## src/rtl/nes_pad_reader_pkg.sv

```systemverilog
// NES controller reader: shared state encoding and button bit positions.
// Bit 7 of the button byte is A, bit 0 is right (controller shift order).
package nes_pad_reader_pkg;

    typedef enum logic [2:0] {
        ST_IDLE  = 3'd0,
        ST_LATCH = 3'd1,
        ST_LOW   = 3'd2,
        ST_HIGH  = 3'd3,
        ST_DONE  = 3'd4
    } state_e;

    localparam logic [2:0] BTN_A      = 3'd7;
    localparam logic [2:0] BTN_B      = 3'd6;
    localparam logic [2:0] BTN_SELECT = 3'd5;
    localparam logic [2:0] BTN_START  = 3'd4;
    localparam logic [2:0] BTN_UP     = 3'd3;
    localparam logic [2:0] BTN_DOWN   = 3'd2;
    localparam logic [2:0] BTN_LEFT   = 3'd1;
    localparam logic [2:0] BTN_RIGHT  = 3'd0;

    // Shift slot for the idx-th serial bit: first bit out is A.
    function automatic logic [2:0] btn_slot(input logic [2:0] idx);
        return BTN_A - idx;
    endfunction

endpackage

```

## src/rtl/nes_pad_if.sv

```systemverilog
// NES controller wire bundle: latch and clock to the pad, data back.
// master = reader (drives latch/clk), slave = controller (drives data).
interface nes_pad_if;

    logic pad_latch;
    logic pad_clk;
    logic pad_data;

    modport master (
        output pad_latch,
        output pad_clk,
        input  pad_data
    );

    modport slave (
        input  pad_latch,
        input  pad_clk,
        output pad_data
    );

endinterface

```

## src/rtl/nes_half_period_timer.sv

```systemverilog
// Down-counter for pad bit timing. load: reload with load_val.
// count: enable; tc: high on the last cycle (counter at zero), no wrap.
module nes_half_period_timer #(
    parameter int W = 3
) (
    input  logic         clk,
    input  logic         rst_n,
    input  logic         load,
    input  logic         count,
    input  logic [W-1:0] load_val,
    output logic         tc
);

    logic [W-1:0] cnt_q;
    logic [W-1:0] cnt_d;

    always_comb begin
        cnt_d = cnt_q;
        if (load) begin
            cnt_d = load_val;
        end else if (count && cnt_q != '0) begin
            cnt_d = cnt_q - 1'b1;
        end
    end

    always_ff @(posedge clk) begin
        if (!rst_n) begin
            cnt_q <= '0;
        end else begin
            cnt_q <= cnt_d;
        end
    end

    assign tc = count && (cnt_q == '0);

endmodule

```

## src/rtl/nes_pad_reader.sv

```systemverilog
// NES controller reader: latch, 8 shift clocks, edge-detected report.
// Ports: clk, rst_n (sync), poll, pad (latch/clk/data), buttons,
// pressed, released, valid, busy.
module nes_pad_reader
    import nes_pad_reader_pkg::*;
#(
    parameter int HALF_PERIOD = 150
) (
    input  logic        clk,
    input  logic        rst_n,
    input  logic        poll,
    nes_pad_if.master   pad,
    output logic [7:0]  buttons,
    output logic [7:0]  pressed,
    output logic [7:0]  released,
    output logic        valid,
    output logic        busy
);

    localparam int CW = $clog2(HALF_PERIOD * 2);
    localparam logic [CW-1:0] LATCH_LD = CW'(2 * HALF_PERIOD - 1);
    localparam logic [CW-1:0] HALF_LD  = CW'(HALF_PERIOD - 1);

    state_e     state_q, state_d;
    logic [2:0] idx_q, idx_d;
    logic [7:0] shift_q, shift_d;
    logic [7:0] buttons_q, buttons_d;
    logic [7:0] pressed_q, pressed_d;
    logic [7:0] released_q, released_d;
    logic       valid_q, valid_d;
    logic       latch_q, latch_d;
    logic       pclk_q, pclk_d;

    logic          tmr_load;
    logic          tmr_tc;
    logic [CW-1:0] tmr_val;

    // Every transition is a state change, so reload on any change.
    assign tmr_load = (state_d != state_q);

    always_comb begin
        tmr_val = '0;
        unique case (1'b1)
            (state_d == ST_LATCH): tmr_val = LATCH_LD;
            (state_d == ST_LOW),
            (state_d == ST_HIGH):  tmr_val = HALF_LD;
            default:               tmr_val = '0;
        endcase
    end

    nes_half_period_timer #(
        .W (CW)
    ) u_timer (
        .clk      (clk),
        .rst_n    (rst_n),
        .load     (tmr_load),
        .count    (busy),
        .load_val (tmr_val),
        .tc       (tmr_tc)
    );

    always_comb begin
        state_d    = state_q;
        idx_d      = idx_q;
        shift_d    = shift_q;
        buttons_d  = buttons_q;
        pressed_d  = '0;
        released_d = '0;
        valid_d    = 1'b0;
        unique case (state_q)
            ST_IDLE: begin
                if (poll) begin
                    state_d = ST_LATCH;
                    idx_d   = '0;
                end
            end
            ST_LATCH: begin
                if (tmr_tc) state_d = ST_LOW;
            end
            ST_LOW: begin
                if (tmr_tc) begin
                    shift_d[btn_slot(idx_q)] = ~pad.pad_data;
                    state_d = ST_HIGH;
                end
            end
            ST_HIGH: begin
                if (tmr_tc) begin
                    idx_d = idx_q + 3'd1;
                    if (idx_q == 3'd7) begin
                        // Report regs load on DONE entry so the
                        // new byte and valid coincide with DONE.
                        state_d    = ST_DONE;
                        buttons_d  = shift_q;
                        pressed_d  = shift_q & ~buttons_q;
                        released_d = ~shift_q & buttons_q;
                        valid_d    = 1'b1;
                    end else begin
                        state_d = ST_LOW;
                    end
                end
            end
            ST_DONE: state_d = ST_IDLE;
            default: state_d = ST_IDLE;
        endcase
    end

    // Pad strobes follow the next state so they line up with it.
    assign latch_d = (state_d == ST_LATCH);
    assign pclk_d  = (state_d == ST_HIGH);

    always_ff @(posedge clk) begin
        if (!rst_n) begin
            state_q    <= ST_IDLE;
            idx_q      <= '0;
            shift_q    <= '0;
            buttons_q  <= '0;
            pressed_q  <= '0;
            released_q <= '0;
            valid_q    <= 1'b0;
            latch_q    <= 1'b0;
            pclk_q     <= 1'b0;
        end else begin
            state_q    <= state_d;
            idx_q      <= idx_d;
            shift_q    <= shift_d;
            buttons_q  <= buttons_d;
            pressed_q  <= pressed_d;
            released_q <= released_d;
            valid_q    <= valid_d;
            latch_q    <= latch_d;
            pclk_q     <= pclk_d;
        end
    end

    assign pad.pad_latch = latch_q;
    assign pad.pad_clk   = pclk_q;
    assign buttons       = buttons_q;
    assign pressed       = pressed_q;
    assign released      = released_q;
    assign valid         = valid_q;
    assign busy          = (state_q != ST_IDLE);

endmodule

```

## src/flat_wrapper.sv

```systemverilog
// flat-port wrapper written by rule: the top's interface ports become plain ports
module nes_pad_reader_flat import nes_pad_reader_pkg::*;
#(
    parameter int HALF_PERIOD = 150
)
  (clk, rst_n, poll, buttons, pressed, released, valid, busy, pad_pad_latch, pad_pad_clk, pad_pad_data);
  nes_pad_if pad_i ();
  input  logic clk;
  input  logic rst_n;
  input  logic poll;
  output logic [7:0] buttons;
  output logic [7:0] pressed;
  output logic [7:0] released;
  output logic valid;
  output logic busy;
  output wire logic [$bits(pad_i.pad_latch)-1:0] pad_pad_latch;
  output wire logic [$bits(pad_i.pad_clk)-1:0] pad_pad_clk;
  input wire logic [$bits(pad_i.pad_data)-1:0] pad_pad_data;
  assign pad_pad_latch = pad_i.pad_latch;
  assign pad_pad_clk = pad_i.pad_clk;
  assign pad_i.pad_data = pad_pad_data;
  nes_pad_reader #(.HALF_PERIOD(HALF_PERIOD)) u_core (.clk(clk), .rst_n(rst_n), .poll(poll), .pad(pad_i), .buttons(buttons), .pressed(pressed), .released(released), .valid(valid), .busy(busy));
endmodule
```

## config.mk

```make
export PLATFORM = asap7
export DESIGN_NAME = nes_pad_reader_flat
export DESIGN_NICKNAME = d
export VERILOG_FILES = /design/src/rtl/nes_pad_reader_pkg.sv /design/src/rtl/nes_pad_if.sv /design/src/rtl/nes_half_period_timer.sv /design/src/rtl/nes_pad_reader.sv /design/src/flat_wrapper.sv
export SDC_FILE = /design/constraint.sdc
export NUM_CORES = 1
export LEC_CHECK = 0
export ABC_AREA = 0
export BUFFER_PORTS_ARGS = -buffer_cell BUFx4_ASAP7_75t_R
export CAP_MARGIN = 0
export CORE_UTILIZATION = 58
export CORNER = TC
export CTS_CLUSTER_DIAMETER = 40
export DETAILED_ROUTE_END_ITERATION = 7
export PLACE_DENSITY = 0.9
export SYNTH_ARGS = -nofsm -noshare
export SYNTH_HDL_FRONTEND = slang
export SYNTH_SLANG_ARGS = --single-unit
```

## constraint.sdc

```tcl
# times in ps, capacitances in fF
create_clock -name clk -period 360 [get_ports clk]
set_input_delay 72 -clock clk [delete_from_list [all_inputs] [get_ports clk]]
set_output_delay 72 -clock clk [all_outputs]
set_load 0.5 [all_outputs]
```

==> results by group <==
Logic synthesis
  – Adder-cell share of the synthesized area: 0%
  – Simple-gate share of the synthesized area: 30.4%
  – FF+latch count, synth: 50
  – Post-synthesis sequential area ratio: 41.8%
  – Share of the synthesized area in the top cell type: 41.8%
  – Synthesized area per cell: 0.130 um^2
  – Post-Syn Instances: 269
  – Synth cell types: 35
  – Ys flop type: DFFHQNx1
  – Compound-cell area share of the yosys netlist: 14.1%
  – Cell accounting for the most synthesized area: DFFHQNx1
  – Largest family of logic cells by synthesized area: simple AND/OR/NAND/NOR gates
  – Synth Warn #: 1
  – Post-synth net total: 273
  – Largest cells by area after synthesis: DFFHQNx1 (42%), AND3x1 (7.3%), INVx1 (6.0%)
  – Async S/R FF share, synth: 0%
  – Post-Syn Area: 34.9 um^2
  – XOR/XNOR share of the synthesized area: 3.22%

Worst setup path
  – Worst r2r src: u_core.u_timer.cnt_q[0]
  – CP max stage delay: 85 ps
  – CP max FO: 10
  – CP Launch Type: flop
  – Cells on worst reg2reg path: 5
  – Critical path's top delay family: simple AND/OR/NAND/NOR gates
  – WP depth: 5
  – Worst Path Required: 404 ps
  – Element type at the critical path end: flop
  – RR Endpoint: u_core.u_timer.cnt_q[6]
  – CP Class: reg -> reg
  – CP max-delay cell: DFFHQNx1
  – Buffers & Inverters on Critical Path: 0
  – Crit-path cells: AND5x2, AND5x1, OR4x1, OR5x1, AOI21x1
  – Reg2reg setup slack: 37 ps
  – Crit path arrival time: 366 ps

Clock network
  – Worst-skew pair later-pin latency: 59 ps
  – Root Driver: BUFx2
  – CTS Buf Count: 5
  – Setup Fix Bufs, Post-CTS: 0
  – Clk slew on worst S/H paths: 48 ps
  – Hold_buf cts: 0
  – Clock sinks: 50
  – CTS tree: done
  – Post-cts sizing count: 0
  – Max Buffers Root-to-Sink: 2
  – H-tree levels: 2

Die
  – CORE AREA: 58.4 um^2
  – # IOs: 32
  – Chip width: 9.75 um
  – Full die area: 95.1 um^2
  – DIE HEIGHT: 9.75 um
  – Effective utilization at floorplan: 59.7%
  – Rows: 28

STA
  – Max transition margin: 72.0%
  – Count of pins over their slew limit: 0
  – Final Hold Viols: 0
  – Peak Freq: 3100 MHz
  – Period utilisation layout: 89.7%
  – Final setup vio count: 0
  – WHS: 52.2 ps
  – Worst-Margin Slew: 89.7 ps
  – RSZ-0062 raised after global routing: no
  – Fin crit period: 323 ps
  – Skew final: 7.27 ps
  – Setup TNS: 0 ps

Global routing
  – Largest net degree at the start of global routing: 32
  – Vias in the first global route: 2204
  – First-pass GRT wire length: 937 um
  – Congestion Overflow GR: 0
  – GRT Total Usage: 7.36%

Routing
  – Post-Route WL: 552 um
  – Wl on M2: 214 um
  – DRC: 0
  – DR WL/cell: 1.58 um
  – DRT iter0 DRCs: 71
  – TritonRoute pass-1 iters: 4
  – Post-DR vias/cell: 6.75
  – M4 wire len: 43 um
  – Total number of vias: 2357
  – Final ANT Viol Nets: 0
  – DR WL M3: 279 um

Pwr
  – Pwr Density: 8240 nW/um^2
  – Tot Pwr: 322 uW
  – Pleak: 0.0361 uW
  – Max VDD drop: 0.00222 V

Final layout
  – Area grow syn2layout: 12.1%
  – Nets: 296
  – Antenna Cells: 0
  – Post-route cell area: 39.1 um^2
  – Register area: 14.6 um^2
  – Layout Utilization: 66.9%
  – Filler instances: 297
  – Layout cell share with drive strength beyond 1: 31.4%
  – Multi-input logic area: 16.6 um^2

Hold path
  – Hold-critical path endpoint: u_core.released[4]
  – Min-delay src: u_core.shift_q[4]
  – Hold crit path type: reg -> reg
  – WHS Path Cells: 1

Place
  – Final GP Congestion: 0.543
  – Post-Place Cell Area: 38.2 um^2
  – I/O Buffers: 31
  – Final HPWL DP: 413 um

Flow run
  – Max_cap viols: 0

Run status
  – Status: complete, no violations
==> layout make-up <==
cell class | count | area share [%]
multi-input cells | 155 | 42.6
inverters | 48 | 5.37
clock buffers | 6 | 1.23
well taps | 56 | 4.18
repair buffers | 32 | 8.32
clock inverters | 2 | 1.01
flip-flops and latches | 50 | 37.3
==> worst register-to-register path, stage by stage, from the launching register on <==
cell and delay (ps):
DFFHQNx1 85, AND5x2 50, AND5x1 32, OR4x1 70
OR5x1 58, AOI21x1 14
==> how the worst max path moves through the flow <==
stage | from | endpoint
after global routing | u_core.u_timer.cnt_q[0] | u_core.u_timer.cnt_q[6]
after detailed placement | u_core.u_timer.cnt_q[0] | u_core.u_timer.cnt_q[6]
final | u_core.u_timer.cnt_q[0] | u_core.u_timer.cnt_q[6]
after global placement | u_core.u_timer.cnt_q[0] | u_core.u_timer.cnt_q[6]
after floorplan | u_core.u_timer.cnt_q[1] | u_core.u_timer.cnt_q[6]
after CTS | u_core.u_timer.cnt_q[0] | u_core.u_timer.cnt_q[6]
==> per-layer routing <==
layer	vias up	global-route usage [%]	part of all wire, %
M7	-	0	0
M5	2	1.98	2.5
M6	0	0	0
M4	23	1.94	7.8
M1	956	-	-
M3	128	15.7	51
M2	1248	15.8	39
==> synthesized netlist by cell type, types with 2 or more instances <==
library cell / n
AOI21x1: 4
OR5x2: 2
DFFHQNx1: 50
AND3x1: 29
AND5x2: 3
AOI211x1: 2
AND4x2: 2
AND4x1: 6
BUFx3: 5
OR2x2: 3
NOR2x1: 4
OR3x1: 7
INVx1: 48
AO21x1: 7
XNOR2x2: 6
NOR3x1: 2
AND2x2: 10
OA21x2: 7
BUFx2: 6
NAND2x1: 23
OAI21x1: 5
OA211x2: 15
AND5x1: 5
OR5x1: 5
BUFx6f: 3
==> registers in the layout, summed over array words and instances, names as in the netlist <==
| signal | flops |
|---|---|
| u_core.pressed | 8 |
| u_core.pad.pad_latch | 1 |
| u_core.u_timer.cnt_q | 9 |
| u_core.pad.pad_clk | 1 |
| u_core.idx_q | 3 |
| u_core.state_q | 3 |
| u_core.released | 8 |
| u_core.shift_q | 8 |
| u_core.valid | 1 |
| u_core.buttons | 8 |
==> placed cells by master (no fill, tap or decap) <==
master        instances
BUFx2                 5
OA211x2              15
OA21x2                7
BUFx4                31
INVx3                 1
OAI21x1               5
AND4x2                2
AND4x1                6
AO221x1               1
XNOR2x2               6
AND3x2                1
AO21x1                7
CKINVDCx5p33          1
AOI21x1               4
NAND3x1               1
AND5x1                5
OR4x1                 1
OR2x2                 3
BUFx4f                1
BUFx3                 1
AO21x2                1
OR5x1                 5
OR3x1                 7
AOI221x1              1
AND3x1               29
DFFHQNx1             50
INVx1                48
NOR3x1                2
NAND2x1              23
AND5x2                3
OR3x2                 1
XOR2x2                1
AOI211x1              2
OR5x2                 2
AND2x2               10
NOR2x1                4
==> kinds of logic (layout without fill, tap and decap cells) <==
logic type             count (synthesis)  count (layout)
AO/OA/AOI/OAI                         43              43
buffers and inverters                 64              88
AND/OR/NAND/NOR                      105             105
XOR/XNOR                               7               7
flip-flops                            50              50
==> where the power goes <==
group,switching (uW),internal (uW)
Clock,55.1,22.7
Combinational,29.2,33.3
Sequential,11.2,171
==> stage by stage <==
| stage | instances | setup WS, ps |
|---|---|---|
| after global routing | 349 | 29.4 |
| after detailed placement | 341 | 46.8 |
| after floorplan | 269 | 69.4 |
| final | 349 | 37.2 |
| after global placement | 341 | 51.6 |
| after CTS | 349 | 39.9 |
No activity file was read; power rests on OpenSTA's default activity.
